===== config.mk =====
export PLATFORM = asap7
export DESIGN_NAME = mult_cmd_sequencer
export DESIGN_NICKNAME = d
export VERILOG_FILES = /design/src/rtl/mult_seq_pkg.sv /design/src/rtl/seq_guard_timer.sv /design/src/rtl/mult_cmd_sequencer.sv
export SDC_FILE = /design/constraint.sdc
export NUM_CORES = 1
export LEC_CHECK = 0
export ABC_AREA = 1
export ABC_CLOCK_PERIOD_IN_PS = 325
export BUFFER_PORTS_ARGS = -buffer_cell BUFx2_ASAP7_75t_R
export CAP_MARGIN = 20
export CORE_MARGIN = 2
export CORE_UTILIZATION = 55
export CORNER = TC
export CTS_CLUSTER_DIAMETER = 20
export DETAILED_ROUTE_END_ITERATION = 7
export HOLD_SLACK_MARGIN = 2.0
export PLACE_DENSITY = 0.82
export REMOVE_ABC_BUFFERS = 1
export SLEW_MARGIN = 0
export SYNTH_ARGS = -nofsm -noshare
export SYNTH_HDL_FRONTEND = slang
export SYNTH_SLANG_ARGS = --single-unit

===== constraint.sdc =====
# times in ps, capacitances in fF
create_clock -name clk -period 325 [get_ports clk]
set_clock_uncertainty 20 [all_clocks]
set_input_delay 65 -clock clk [delete_from_list [all_inputs] [get_ports clk]]
set_output_delay 65 -clock clk [all_outputs]
set_load 2 [all_outputs]

===== src/rtl/mult_seq_pkg.sv =====
// Shared opcodes and FSM state encoding for the multi-exponentiation command sequencer.
package mult_seq_pkg;

  localparam logic [2:0] CMD_NOP    = 3'b000;
  localparam logic [2:0] CMD_FIRST  = 3'b010;
  localparam logic [2:0] CMD_NEXT   = 3'b011;
  localparam logic [2:0] CMD_INIT   = 3'b100;
  localparam logic [2:0] CMD_FINISH = 3'b101;

  localparam logic [1:0] TCMD_NOP   = 2'b00;
  localparam logic [1:0] TCMD_START = 2'b01;

  typedef enum logic [2:0] {
    S_IDLE   = 3'd0,
    S_INIT   = 3'd1,
    S_FIRST  = 3'd2,
    S_NEXT   = 3'd3,
    S_FINISH = 3'd4,
    S_WAIT   = 3'd5,
    S_DONE   = 3'd6
  } seq_state_t;

  // States that emit a command pulse and arm the wait timers.
  function automatic logic is_pulse_state(input seq_state_t s);
    return (s inside {S_INIT, S_FIRST, S_NEXT, S_FINISH});
  endfunction

endpackage


===== src/rtl/seq_guard_timer.sv =====
// Loadable down-counter that saturates at zero; expired is high while the count is zero.
module seq_guard_timer #(
  parameter int W = 3
) (
  input  logic         clk,
  input  logic         ctrl_reset_n,
  input  logic         load,
  input  logic [W-1:0] load_val,
  input  logic         en,
  output logic         expired
);

  logic [W-1:0] cnt_q, cnt_d;

  always_comb begin
    cnt_d = cnt_q;
    if (load) begin
      cnt_d = load_val;
    end else if (en && (cnt_q != '0)) begin
      cnt_d = cnt_q - 1'b1;
    end
  end

  always_ff @(posedge clk or negedge ctrl_reset_n) begin
    if (!ctrl_reset_n) begin
      cnt_q <= '0;
    end else begin
      cnt_q <= cnt_d;
    end
  end

  assign expired = (cnt_q == '0);

endmodule


===== src/rtl/mult_cmd_sequencer.sv =====
// Idle-handshaked command sequencer for one multi-exponentiation pass over a mult_unit array.
// Optional per-wait watchdog enabled with `define SEQ_TIMEOUT_EN.
//
// state    | meaning
// ---------+-----------------------------------------------------------
// S_IDLE   | waiting for start; outputs quiet
// S_INIT   | issue CMD_INIT
// S_FIRST  | issue CMD_FIRST with TCMD_START, word_idx = 0
// S_NEXT   | issue CMD_NEXT, word_idx + 1
// S_FINISH | issue CMD_FINISH
// S_WAIT   | guard cycles, then hold until participating units ready
// S_DONE   | done pulse, then back to idle
module mult_cmd_sequencer
  import mult_seq_pkg::*;
#(
  parameter int N_UNITS = 2,
  parameter int E_WORDS = 4,
  parameter int GUARD   = 2,
  parameter int TIMEOUT = 4096
) (
  input  logic                             clk,
  input  logic                             ctrl_reset_n,
  input  logic                             start,
  input  logic                             abort,
  input  logic [N_UNITS-1:0]               unit_mask,
  input  logic [N_UNITS-1:0]               unit_idle,
  input  logic                             t_idle,
  output logic [2:0]                       command,
  output logic [1:0]                       tcmd,
  output logic [$clog2(E_WORDS+1)-1:0]     word_idx,
  output logic                             busy,
  output logic                             done,
  output logic                             error
);

  localparam int                IDX_W     = $clog2(E_WORDS + 1);
  localparam logic [IDX_W-1:0]  LAST_IDX  = IDX_W'(E_WORDS - 1);
  localparam logic [2:0]        GUARD_VAL = 3'(GUARD);

  seq_state_t         state_q, state_d;
  logic [N_UNITS-1:0] mask_q, mask_d;
  logic [2:0]         command_q, command_d;
  logic [2:0]         last_cmd_q, last_cmd_d;
  logic [1:0]         tcmd_q, tcmd_d;
  logic [IDX_W-1:0]   word_idx_q, word_idx_d;
  logic               done_q, done_d;

  logic units_ready;
  logic wait_ready;
  logic in_wait;
  logic guard_load;
  logic guard_exp;
  logic start_acc;
  logic timeout;

  assign in_wait     = (state_q == S_WAIT);
  assign guard_load  = is_pulse_state(state_q);
  assign start_acc   = (state_q == S_IDLE) && start && !abort;
  assign units_ready = &(unit_idle | ~mask_q);
  // Table control only has work after FIRST/NEXT, so only those waits look at t_idle.
  assign wait_ready  = units_ready &&
                       (t_idle || !((last_cmd_q == CMD_FIRST) || (last_cmd_q == CMD_NEXT)));

  seq_guard_timer #(.W(3)) u_guard (
    .clk          (clk),
    .ctrl_reset_n (ctrl_reset_n),
    .load         (guard_load),
    .load_val     (GUARD_VAL),
    .en           (in_wait),
    .expired      (guard_exp)
  );

`ifdef SEQ_TIMEOUT_EN
  localparam int WD_W = $clog2(TIMEOUT + 1);

  logic wd_exp;
  logic error_q, error_d;

  // Counts only post-guard cycles that are still waiting; expires on the TIMEOUT-th one.
  seq_guard_timer #(.W(WD_W)) u_watchdog (
    .clk          (clk),
    .ctrl_reset_n (ctrl_reset_n),
    .load         (guard_load),
    .load_val     (WD_W'(TIMEOUT - 1)),
    .en           (in_wait && guard_exp && !wait_ready),
    .expired      (wd_exp)
  );

  assign timeout = in_wait && guard_exp && !wait_ready && wd_exp;

  always_comb begin
    error_d = error_q;
    if (start_acc) begin
      error_d = 1'b0;
    end
    if (timeout && !abort) begin
      error_d = 1'b1;
    end
  end

  always_ff @(posedge clk or negedge ctrl_reset_n) begin
    if (!ctrl_reset_n) begin
      error_q <= 1'b0;
    end else begin
      error_q <= error_d;
    end
  end

  assign error = error_q;
`else
  assign timeout = 1'b0;
  assign error   = 1'b0;
`endif

  always_comb begin
    state_d    = state_q;
    mask_d     = mask_q;
    command_d  = CMD_NOP;
    tcmd_d     = TCMD_NOP;
    word_idx_d = word_idx_q;
    last_cmd_d = last_cmd_q;
    done_d     = 1'b0;

    unique case (state_q)
      S_IDLE: begin
        if (start_acc) begin
          mask_d  = unit_mask;
          state_d = S_INIT;
        end
      end
      S_INIT: begin
        command_d  = CMD_INIT;
        last_cmd_d = CMD_INIT;
        state_d    = S_WAIT;
      end
      S_FIRST: begin
        command_d  = CMD_FIRST;
        tcmd_d     = TCMD_START;
        word_idx_d = '0;
        last_cmd_d = CMD_FIRST;
        state_d    = S_WAIT;
      end
      S_NEXT: begin
        command_d  = CMD_NEXT;
        word_idx_d = word_idx_q + 1'b1;
        last_cmd_d = CMD_NEXT;
        state_d    = S_WAIT;
      end
      S_FINISH: begin
        command_d  = CMD_FINISH;
        last_cmd_d = CMD_FINISH;
        state_d    = S_WAIT;
      end
      S_WAIT: begin
        if (timeout) begin
          state_d    = S_IDLE;
          word_idx_d = '0;
        end else if (guard_exp && wait_ready) begin
          case (last_cmd_q)
            CMD_INIT:   state_d = S_FIRST;
            CMD_FINISH: begin
              state_d = S_DONE;
              done_d  = 1'b1;
            end
            default:    state_d = (word_idx_q < LAST_IDX) ? S_NEXT : S_FINISH;
          endcase
        end
      end
      S_DONE: begin
        state_d    = S_IDLE;
        word_idx_d = '0;
      end
      default: begin
        state_d = S_IDLE;
      end
    endcase

    if (abort) begin
      state_d    = S_IDLE;
      command_d  = CMD_NOP;
      tcmd_d     = TCMD_NOP;
      word_idx_d = '0;
      done_d     = 1'b0;
    end
  end

  always_ff @(posedge clk or negedge ctrl_reset_n) begin
    if (!ctrl_reset_n) begin
      state_q    <= S_IDLE;
      mask_q     <= '0;
      command_q  <= CMD_NOP;
      tcmd_q     <= TCMD_NOP;
      word_idx_q <= '0;
      last_cmd_q <= CMD_NOP;
      done_q     <= 1'b0;
    end else begin
      state_q    <= state_d;
      mask_q     <= mask_d;
      command_q  <= command_d;
      tcmd_q     <= tcmd_d;
      word_idx_q <= word_idx_d;
      last_cmd_q <= last_cmd_d;
      done_q     <= done_d;
    end
  end

  assign command  = command_q;
  assign tcmd     = tcmd_q;
  assign word_idx = word_idx_q;
  assign busy     = (state_q != S_IDLE);
  assign done     = done_q;

endmodule


-- Word-level counts from Yosys, hierarchy flattened
Cells that the tools add are included.
- word-level logic and storage cells: 65
- output and inout port bits: 11
- input bits: 9
- register bits after elaboration: 20
- add/subtract/negate cells: 2
- reductions and logical operators: 21
- equal/unequal tests: 12
- mux-type cells: 19
- bitwise logic cells: 2
- order comparisons: 1
- operators with widths (cell ; number):
    $mux 3 ; 8
    $pmux 3 s4 ; 2
    $eq 3x3->1 const B ; 5
    $eq 3x2->1 const B ; 4
    $pmux 3 s2 ; 2
    $pmux 3 s3 ; 1
    $reduce_bool 3->1 ; 3
    $logic_not 3->1 ; 2
    $ne 3x3->1 const B ; 2
    $reduce_and 2->1 ; 3
    $logic_and 1x1->1 ; 5
    $mux 1 ; 5
    $reduce_bool 4->1 ; 1
    $reduce_or 4->1 ; 1
    $add 3x1->3 const B ; 1
    $eq 3x1->1 const B ; 1
    $lt 3x2->1 const B ; 1
    $sub 3x1->3 const B ; 1
    $logic_not 1->1 ; 2
    $logic_or 1x1->1 ; 2
    $mux 2 ; 1
    $not 2->2 ; 1
    $or 2x2->2 ; 1
    $reduce_bool 2->1 ; 1
    $reduce_or 2->1 ; 1

-- Longest topological paths before layout
Gate-level depths: netlist of the first run.
- depth after elaboration: 9
- depth in mapped cells: 7
- mapped depth without buffers: 6

-- By module
From an unflattened synthesis of the first run, not the netlist that was laid out.
- cell total of the unflattened synthesis: 120
- area, all modules: 16.490 um^2
- by module, submodules not included (module ; cells each ; area an instance (um^2) ; instances):
    mult_cmd_sequencer ; 95 ; 13.326 ; 1
    seq_guard_timer ; 25 ; 3.164 ; 1

-- Worst setup path before layout of the first run
Ideal clock, no wire load.
- path type: reg2reg
- start point: register state_q[2]
- end point: register state_q[1]
- clock period less this slack: 239.2 ps
- data arrival time: 190.7 ps
- setup slack: 85.8 ps
- data required time: 276.5 ps
- library setup time: 28.5 ps
- cell stages (with the launch flop): 6
- cell sequence: DFFASRHQNx1 -> NOR2x1 -> NAND2x2 -> NOR2x1 -> INVx1 -> AOI211x1
- longest elaborated chain between the ends: 5
- ends and longest elaborated chain (item ; RTL line ; RTL):
    start: declaration ; mult_cmd_sequencer.sv:40 ; seq_state_t state_q, state_d;
    start signal: assignment ; mult_cmd_sequencer.sv:197 ; state_q <= state_d;
    parallel branches: the longest is 5 deep, another holds $reduce_or 4->1 ; n/a ;
Parallel ways; which one is timed is not known.
A chain may end at the register's enable or synchronous reset.

-- Worst setup path in the final report of the first run
- start point: register state_q[1]
- end point: output busy
- longest elaborated chain between the ends: 1
- ends and longest elaborated chain (item ; RTL line ; RTL):
    $reduce_bool 3->1 ; mult_cmd_sequencer.sv:210 ; assign busy = (state_q != S_IDLE);
    end: declaration ; mult_cmd_sequencer.sv:31 ; output logic busy,
No other way between the ends.

==> metrics.yaml, run 1 <==
synth:
  yosys_warnings: 1
  netlist_area_um2: 15.5
  synth_ff_type: "DFFASRHQNx1"
  netlist_top_cells_area: "DFFASRHQNx1, OAI21x1, INVx1"
  async_flop_share_pct: 100
  synth_top_area_share_pct: 46.4
  yosysTopAreaCell: "DFFASRHQNx1"
  ys_types: 25
  ys_seq_elements: 19
  synth.most_common_cell: "INVx1"
  synth_common_cells: "INVx1, DFFASRHQNx1, NOR2x1"
  yosysSeqAreaShare_pct: 46.4
  avgSynthCellArea_um2: 0.142
  syn_inst: 109
grt:
  grt_pass1_vias: 923
  overflow: 0
  grt_usage_pct: 3.70
  grt_pass1_wl_um: 415
  grt_max_degree: 20
sta:
  fmax_ghz: 3.30
  rsz0062_at_grt: "no"
  relSlewSlack_pct: 74.1
  hold_violations: 0
  min_period_ps: 303
  final_max_slew_viol_count: 0
  worst_pin_slew_ps: 82.8
  finalCritPeriodShare_pct: 93.3
  worst_slack_ps: 21.6
  setup_tns_ps: 0
  setup_viol: 0
route:
  wl_m2_um: 91
  antenna_left: 0
  vias: 961
  drtIter0Drc: 39
  drc: 0
  wire_per_inst_um: 1.34
  finalWirelength_um: 247
  wl_m4_um: 23
  avgViaCountPerCell: 5.22
  drt-pass1-iter-count: 2
  wl_m3_um: 120
power:
  p_int_uw: 116
  pwr-share-seq_pct: 41.7
  clockPowerShare_pct: 16.1
  power_frac_comb_pct: 42.2
  irDropWorstVdd_mv: 5.07
  powerDensity_nw_per_um2: 10800
  p_leak_uw: 0.0119
  p_switching_uw: 86.6
  p_sw_share_pct: 42.8
clock_tree:
  clk_pin_slew_ps: 31
  cts_tree: "done"
  cts_inserted_buffers: 3
  cts-htree-levels: 1
  cts_resized: 0
  cts_setup_buffers: 0
  cts.sinks: 19
  ctsHoldBuffers: 0
  insertion_delay_ps: 45
  clock_path_buffers: 2
  cts_root_buf: "BUFx2"
floorplan:
  die_height_um: 9.31
  io_pins: 20
  fp-row-count: 19
  initial_utilization_pct: 57.7
  dieArea_um2: 86.7
  dieWidth_um: 9.31
  core_um2: 26.9
worst_hold_path:
  hold_class: "in -> async"
placed_design:
  gp_congestion: 0.513
  portBuffers: 17
  hpwl_um: 211
  dp_slack_ps: 72.7
finish:
  final_nets: 156
  syn2layout_area_growth_pct: 20.5
  drive_gt1_share_pct: 25.3
  antenna_cells: 0
  post-route-util_pct: 69.6
outcome:
  status: "completed"
worst_setup_path:
  cp-start-kind: "flip-flop"
  crit_required_ps: 240
  endpoint_kind: "output port"
  cp_max_fo: 6
  arrival_ps: 218
  critical_path_class: "reg -> out"
run:
  cap_viol_max_count: 0
## placed cells by master, fill, tap and decap left out
cell / count
NOR3x1: 2
INVx2: 1
NAND2x2: 4
OR3x1: 3
XOR2x2: 1
AO22x1: 1
OAI22x1: 2
XNOR2x2: 1
AO21x1: 3
INVx1: 22
NAND2x1: 6
AOI21x1: 7
OAI21x1: 9
NOR2x1: 10
AND3x1: 2
TIEHIx1: 19
BUFx2: 21
NOR2x2: 2
TIELOx1: 2
AOI211x1: 1
AND2x4: 1
AND2x2: 6
DFFASRHQNx1: 19
NAND3x1: 1
## routing by layer
metal / share of wire [%] / vias up / global-route usage (%)
M6: 0 / 0 / 0
M7: 0 / - / 0
M2: 37 / 518 / 7.08
M3: 49 / 44 / 7.46
M4: 9.3 / 13 / 1.71
M5: 4.9 / 0 / 1.83
M1: - / 386 / -
## critical path: stages, from the launching register on
cell and delay, ps:
DFFASRHQNx1 94, AND2x4 36, NAND2x2 14, BUFx2 27
## final timing paths
path,from,endpoint,slack [ps],depth (start not counted)
max,state_q[1],busy,22,3
max in group asynchronous,ctrl_reset_n,word_idx[0],257,1
min in group clk,unit_mask[0],mask_q[0],14,3
max reg2reg,state_q[1],u_guard.cnt_q[2],70,5
min reg2reg,mask_q[1],mask_q[1],39,1
min,ctrl_reset_n,last_cmd_q[1],3,1
## registers in the layout, indices dropped and copies added (netlist names)
signal	flops
command	3
done	1
last_cmd_q	3
mask_q	2
state_q	3
tcmd	1
u_guard.cnt_q	3
word_idx	3
## through the flow
stage | instances | area, um2 | total power, uW | hold WS (ps)
2_1_floorplan | 125 | 16.1 | 157 | 23.8
3_3_place_gp | 180 | 18.4 | 170 | 40.2
3_5_place_dp | 180 | 18.4 | 172 | 40.9
4_1_cts | 184 | 18.7 | 204 | 3.22
5_1_grt | 184 | 18.7 | 211 | 2.28
6_report | 184 | 18.7 | 202 | 3.21
## power groups by stage
stage	registers, uW	logic (uW)	clock network [uW]
after CTS	84.3	86.1	33.3
after global placement	85.8	84.6	0
final	84.2	85.4	32.6
after detailed placement	86.2	85.8	0
after global routing	85.0	90.2	35.6
after floorplan	84.9	71.7	0
## kinds of logic after synthesis
family | after synthesis | synth area share, %
AO/OA/AOI/OAI | 23 | 17.6
XOR/XNOR | 2 | 2.07
buffers and inverters | 26 | 8.46
flip-flops | 19 | 46.4
other | 2 | 0.564
AND/OR/NAND/NOR | 37 | 24.9
## layout make-up
class / count / area [um2]
well taps: 38 / 1.11
clock buffers: 4 / 0.292
inverters: 23 / 1.02
flip-flops and latches: 19 / 7.20
multi-input cells: 62 / 6.91
repair buffers: 17 / 1.24
tie cells: 21 / 0.919
fillers: 136 / 8.18
Note: power is estimated with default switching activity, not from simulation.
==> run 2, diff against run 1 <==
--- a/config.mk
+++ b/config.mk
@@ -8,3 +8,3 @@
 export ABC_AREA = 1
-export ABC_CLOCK_PERIOD_IN_PS = 325
+export ABC_CLOCK_PERIOD_IN_PS = 310
 export BUFFER_PORTS_ARGS = -buffer_cell BUFx2_ASAP7_75t_R
@@ -15,2 +15,3 @@
 export CTS_CLUSTER_DIAMETER = 20
+export CTS_CLUSTER_SIZE = 28
 export DETAILED_ROUTE_END_ITERATION = 7
==> constraint.sdc (replaced) <==
# times in ps, capacitances in fF
create_clock -name clk -period 310 [get_ports clk]
set_clock_uncertainty 20 [all_clocks]
set_input_delay 15.5 -clock clk [delete_from_list [all_inputs] [get_ports clk]]
set_output_delay 15.5 -clock clk [all_outputs]
set_load 2 [all_outputs]
==> run 2 against run 1 <==
Combinational power rose by 15%. Core utilization rose by 5.2 points. Register-to-register slack got worse by 41 ps. Critical path type is now reg -> reg. Highest routed layer unchanged.
==> metrics.yaml, run 2 (synthesis results as in run 1) <==
outcome:
  status: "completed"
clock_tree:
  clk_pin_slew_ps: 34  # +2 ps
  cts_setup_buffers: 0  # unchanged
  cts_inserted_buffers: 3  # unchanged
  clock_path_buffers: 2  # unchanged
  cts.sinks: 19  # unchanged
  cts_root_buf: "BUFx2"
  cts-htree-levels: 1  # unchanged
  cts_tree: "done"
  insertion_delay_ps: 46  # about the same
  cts_resized: 0  # unchanged
grt:
  grt_pass1_vias: 1016  # +10%
  overflow: 0  # unchanged
  grt_pass1_wl_um: 436  # +5.1%
  grt_usage_pct: 3.82  # +0.12 points
  grt_max_degree: 20  # unchanged
run:
  cap_viol_max_count: 0  # unchanged
sta:
  final_max_slew_viol_count: 0  # unchanged
  worst_pin_slew_ps: 79.4  # -3.38 ps
  finalCritPeriodShare_pct: 90.9
  hold_violations: 0  # unchanged
  worst_slack_ps: 28.1  # +6.45 ps
  rsz0062_at_grt: "no"
  setup_tns_ps: 0  # unchanged
  min_period_ps: 282
  setup_viol: 0  # unchanged
  relSlewSlack_pct: 75.2  # +1.1 points
  fmax_ghz: 3.55
placed_design:
  dp_slack_ps: 56.5  # -16.2 ps
  dp_cells: 180  # unchanged
  hpwl_um: 216  # +2.4%
  gp_congestion: 0.508  # -0.86%
  portBuffers: 17  # unchanged
worst_setup_path:
  cp_max_fo: 6  # unchanged
  critical_path_class: "reg -> reg"
  max_stage_delay_ps: 95  # about the same
  endpoint_kind: "flip-flop"
  arrival_ps: 292  # +74 ps
  crit_chain: "AND2x4 -> NAND2x2 -> NOR2x2 -> NAND2x2 -> NOR2x1 -> BUFx2 -> AOI21x1 -> BUFx2"
  cpMaxStageDelayCell: "DFFASRHQNx1"
  cp-start-kind: "flip-flop"
  crit_required_ps: 320  # +80 ps
floorplan:
  core_um2: 26.9  # unchanged
  initial_utilization_pct: 57.7  # unchanged
  dieArea_um2: 86.7  # unchanged
  io_pins: 20  # unchanged
  fp-row-count: 19  # unchanged
  die_height_um: 9.31  # unchanged
  dieWidth_um: 9.31  # unchanged
finish:
  final_nets: 175  # +12%
  final_common_cell: "BUFx2"
  fin_cells: 203  # +10%
  mostFrequentLayoutCells: "BUFx2, INVx1, DFFASRHQNx1, TIEHIx1, NOR2x1"
  drive_gt1_share_pct: 33.9  # +8.6 points
  syn2layout_area_growth_pct: 29.4
  post-route-util_pct: 74.7  # +5.2 points
  regArea_um2: 7.20  # unchanged
  nFillCells: 127  # -6.6%
  multi_input_area_um2: 6.91  # unchanged
  antenna_cells: 0  # unchanged
route:
  avgViaCountPerCell: 5.12  # -1.9%
  drtIter0Drc: 6  # -85%
  wire_per_inst_um: 1.32  # -2.0%
  finalWirelength_um: 267  # +8.1%
  drt-pass1-iter-count: 3  # +1
  drc: 0  # unchanged
  antenna_left: 0  # unchanged
  vias: 1040  # +8.2%
power:
  irDropWorstVdd_mv: 5.68  # +12%
  powerDensity_nw_per_um2: 11100  # +2.2%
  p_leak_uw: 0.0135  # +13%
worst_hold_path:
  hold_class: "in -> reg"
==> run 2: changes by cell type in the layout (fill, tap and decap cells not counted) <==
cell	previous run	this run
BUFx2	21	40
==> run 2: power breakdown <==
part           switching [uW]  leakage, uW  total, uW  internal (uW)
clock network            21.8     0.000273       35.0           13.2
registers                15.0      0.00302       88.5           73.5
logic                    57.5       0.0102       98.4           40.9
total                    94.3       0.0135        222            128
==> run 2: per-layer routing <==
layer	vias up	wire length [um]	global-route usage [%]	share of wire (%)
M1	424	-	-	-
M4	12	27	1.66	10
M3	57	133	8.05	50
M7	-	0	0	0
M5	0	13	1.59	4.9
M6	0	0	0	0
M2	547	93	7.26	35
==> run 2: worst max-delay path: cells and delay by family, from the launching register on <==
kind	cells	cell delay, ps
buf+inv	2	40
flops	1	95
compound gates	1	12
simple gates	5	98
==> run 2: path summary, 6_finish.rpt <==
check / from / endpoint / slack, ps / cells past startpoint
hold reg to reg: u_guard.cnt_q[2] / u_guard.cnt_q[2] / 46 / 2
setup / recovery: state_q[1] / mask_q[1] / 28 / 8
min in group asynchronous: ctrl_reset_n / command[0] / 14 / 5
max in group asynchronous: ctrl_reset_n / mask_q[1] / 230 / 5
hold / removal: unit_idle[1] / state_q[1] / 1 / 5
setup reg to reg: state_q[1] / mask_q[1] / 28 / 8
==> run 2: area by class of cell <==
| cell class | count | area share, % |
|---|---|---|
| tie | 21 | 4.58 |
| timing repair buffer | 36 | 13.1 |
| sequential | 19 | 35.9 |
| clock buffer | 4 | 1.45 |
| inverter | 23 | 5.08 |
| multi-input combinational | 62 | 34.4 |
| tap | 38 | 5.52 |
==> run 2: metrics by stage <==
stage	hold slack (ps)	instance area (um2)	total power (uW)
floorplan	-25.7	16.1	164
global placement	8.83	18.4	178
detailed placement	9.17	18.4	181
CTS	3.02	20.1	223
global route	2.31	20.1	230
finish	1.38	20.1	222
==> run 2: what timing repair did <==
item,CTS,global route
hold buffers,19,0
endpoints found under the setup margin,0,0
hold endpoints to repair,32,0
==> run 3, diff against run 2 <==
CORE_UTILIZATION = 56   (was 55)
PLACE_DENSITY = 0.83   (was 0.82)
SYNTH_HIERARCHICAL = 1   (was not set)
SYNTH_MINIMUM_KEEP_SIZE = 0   (was not set)
==> run 3 against run 2 <==
Count of clock-buffer cells in the layout unchanged. Via count is 8.9% higher. Maximum frequency grew 2.4%. Critical endpoint is now mask_q[0]. Setup slack improved by 6.5 ps. Flip-flop and latch count unchanged. Clock power grew 32%. Critical path type unchanged. Core utilization grew 3.1 points. First-iteration DRC count increased by 50%. Area after synthesis increased by 6.3%. Design area is 6.3% higher.
==> metrics.yaml, run 3 <==
floorplan:
  io_pins: 20  # unchanged
  fp-row-count: 19  # unchanged
  dieWidth_um: 9.43  # +1.2%
  initial_utilization_pct: 60.1  # +2.4 points
  dieArea_um2: 88.8  # +2.5%
  die_height_um: 9.43  # +1.2%
  core_um2: 27.4  # +2.1%
worst_setup_path:
  crit_family: "simple AND/OR/NAND/NOR gates"
  max_stage_delay_ps: 89  # -6 ps
  arrival_ps: 289  # -3 ps
  ff2ff_setup_slack_ps: 35  # +6 ps
  crit_required_ps: 324  # +4 ps
  endpoint_kind: "flip-flop"
  crit_chain: "AND2x4 -> NAND2x2 -> NOR2x2 -> NAND2x2 -> NOR2x1 -> BUFx2 -> AOI21x1 -> BUFx2"
  critical_path_class: "reg -> reg"
  cp_max_fo: 4  # -2
  cp-start-kind: "flip-flop"
  cpMaxStageDelayCell: "DFFASRHQNx1"
  cp.buffers_inverters: 2  # unchanged
finish:
  syn2layout_area_growth_pct: 29.4  # about the same
  mostFrequentLayoutCells: "BUFx2, INVx1, TIEHIx1, DFFASRHQNx1, NOR2x1"
  final_common_cell: "BUFx2"
  post-route-util_pct: 77.8  # +3.1 points
  final_nets: 190  # +8.6%
  antenna_cells: 0  # unchanged
  drive_gt1_share_pct: 35.6  # +1.6 points
  finish.instance_area_um2: 21.3  # +6.3%
  fin_cells: 218  # +7.4%
synth:
  synth.most_common_cell: "INVx1"
  yosysTopAreaCell: "DFFASRHQNx1"
  ys_seq_elements: 19  # unchanged
  ys_types: 26  # +4.0%
  async_flop_share_pct: 100  # unchanged
  syn_inst: 120  # +10%
  netlist_top_cells_area: "DFFASRHQNx1, OAI21x1, NOR2x1"
  synth_ff_type: "DFFASRHQNx1"
  yosysSeqAreaShare_pct: 43.7  # -2.8 points
  avgSynthCellArea_um2: 0.137  # -3.4%
  netlist_area_um2: 16.5  # +6.3%
  synth_common_cells: "INVx1, DFFASRHQNx1, NOR2x1"
  synth_top_area_share_pct: 43.7  # -2.8 points
  yosys_warnings: 33  # +32
clock_tree:
  cts_tree: "done"
  cts_inserted_buffers: 3  # unchanged
  clk_pin_slew_ps: 32  # about the same
  cts-htree-levels: 1  # unchanged
  ctsHoldBuffers: 22  # +3
  cts.sinks: 19  # unchanged
  cts_setup_buffers: 0  # unchanged
  clock_path_buffers: 2  # unchanged
  cts_root_buf: "BUFx2"
  cts_resized: 0  # unchanged
  insertion_delay_ps: 46  # about the same
power:
  p_leak_uw: 0.0145  # +7.7%
  powerDensity_nw_per_um2: 14100  # +28%
  irDropWorstVdd_mv: 9.08  # +60%
sta:
  finalCritPeriodShare_pct: 88.8  # -2.1 points
  hold_violations: 0  # unchanged
  setup_viol: 0  # unchanged
  setup_tns_ps: 0  # unchanged
  rsz0062_at_grt: "no"
  relSlewSlack_pct: 73.5  # -1.7 points
  fmax_ghz: 3.63  # +2.4%
  final_max_slew_viol_count: 0  # unchanged
  worst_pin_slew_ps: 84.7  # +5.30 ps
  min_period_ps: 275  # -6.49 ps
  worst_slack_ps: 34.6  # +6.49 ps
route:
  avgViaCountPerCell: 5.20  # +1.4%
  finalWirelength_um: 283  # +6.0%
  drt-pass1-iter-count: 3  # unchanged
  drtIter0Drc: 9  # +3
  drc: 0  # unchanged
  antenna_left: 0  # unchanged
  vias: 1133  # +8.9%
  wire_per_inst_um: 1.30  # -1.3%
grt:
  overflow: 0  # unchanged
  grt_pass1_vias: 1135  # +12%
  grt_pass1_wl_um: 483  # +11%
  grt_usage_pct: 4.16  # +0.34 points
  grt_max_degree: 20  # unchanged
placed_design:
  gp_congestion: 0.483  # -5.0%
  dp_slack_ps: 37.9  # -18.6 ps
  dp_cells: 192  # +6.7%
  hpwl_um: 221  # +2.0%
  dpl_cell_area_um2: 19.3  # +5.0%
  portBuffers: 17  # unchanged
run:
  cap_viol_max_count: 0  # unchanged
outcome:
  status: "completed"
worst_hold_path:
  hold_class: "in -> reg"
## run 3: changes by cell type in the layout (fill, tap and decap cells not counted), sizes merged, moves of 2 or more
cell / before / now
AO21: 3 / 5
BUF: 40 / 43
NAND2: 10 / 12
NOR2: 12 / 16
OAI21: 9 / 12
OR3: 3 / 0
TIELO: 2 / 4
## run 3: worst paths after layout
| check | start | endpoint | cells after the start |
|---|---|---|---|
| max | state_q[1] | mask_q[0] | 8 |
| min | abort | state_q[1] | 4 |
| max reg2reg | state_q[1] | mask_q[0] | 8 |
| min reg2reg | last_cmd_q[1] | last_cmd_q[1] | 1 |
| max in group asynchronous | ctrl_reset_n | u_guard/cnt_q[0] | 5 |
| min in group asynchronous | ctrl_reset_n | last_cmd_q[0] | 5 |
## run 3: tightest hold or removal path: stages
cell    delay (ps)
BUFx2           13
BUFx2           22
NOR2x1          19
AND3x1          20
## run 3: cell type report
type | count | area [um2]
multi-input combinational | 71 | 7.68
timing repair buffer | 39 | 2.84
clock buffer | 4 | 0.423
tap | 38 | 1.11
sequential | 19 | 7.20
fill | 127 | 6.08
tie | 24 | 1.05
inverter | 23 | 1.04
## run 3: metal layers
layer  vias to the layer above  wire [um]  track usage (%)
M1                         461          -                -
M4                          12         29             2.07
M3                          48        144             8.20
M5                           0         10             1.77
M6                           0          0                0
M7                           -          0                0
M2                         612         99             8.26
## run 3: kinds of logic (layout without fill, tap and decap cells)
group / Yosys count / count (layout) / synth area share [%]
xor+xnor: 2 / 2 / 1.95
buf+inv: 27 / 66 / 8.93
flops: 19 / 19 / 43.7
simple gates: 42 / 42 / 25.6
other cells: 3 / 24 / 0.796
compound gates: 27 / 27 / 19.0
## run 3: through the flow
step | hold slack (ps) | power, uW
2_1_floorplan | -25.7 | 225
3_5_place_dp | 9.90 | 246
3_3_place_gp | 9.47 | 243
6_report | 5.39 | 301
4_1_cts | 3.99 | 302
5_1_grt | 3.79 | 314
## run 3: power by group
| part | internal, uW | leakage, uW | switching, uW |
|---|---|---|---|
| sequential | 85.4 | 0.00307 | 24.5 |
| combinational | 63.3 | 0.0109 | 82.1 |
| clock | 23.5 | 0.000512 | 22.7 |
| total | 172 | 0.0145 | 129 |
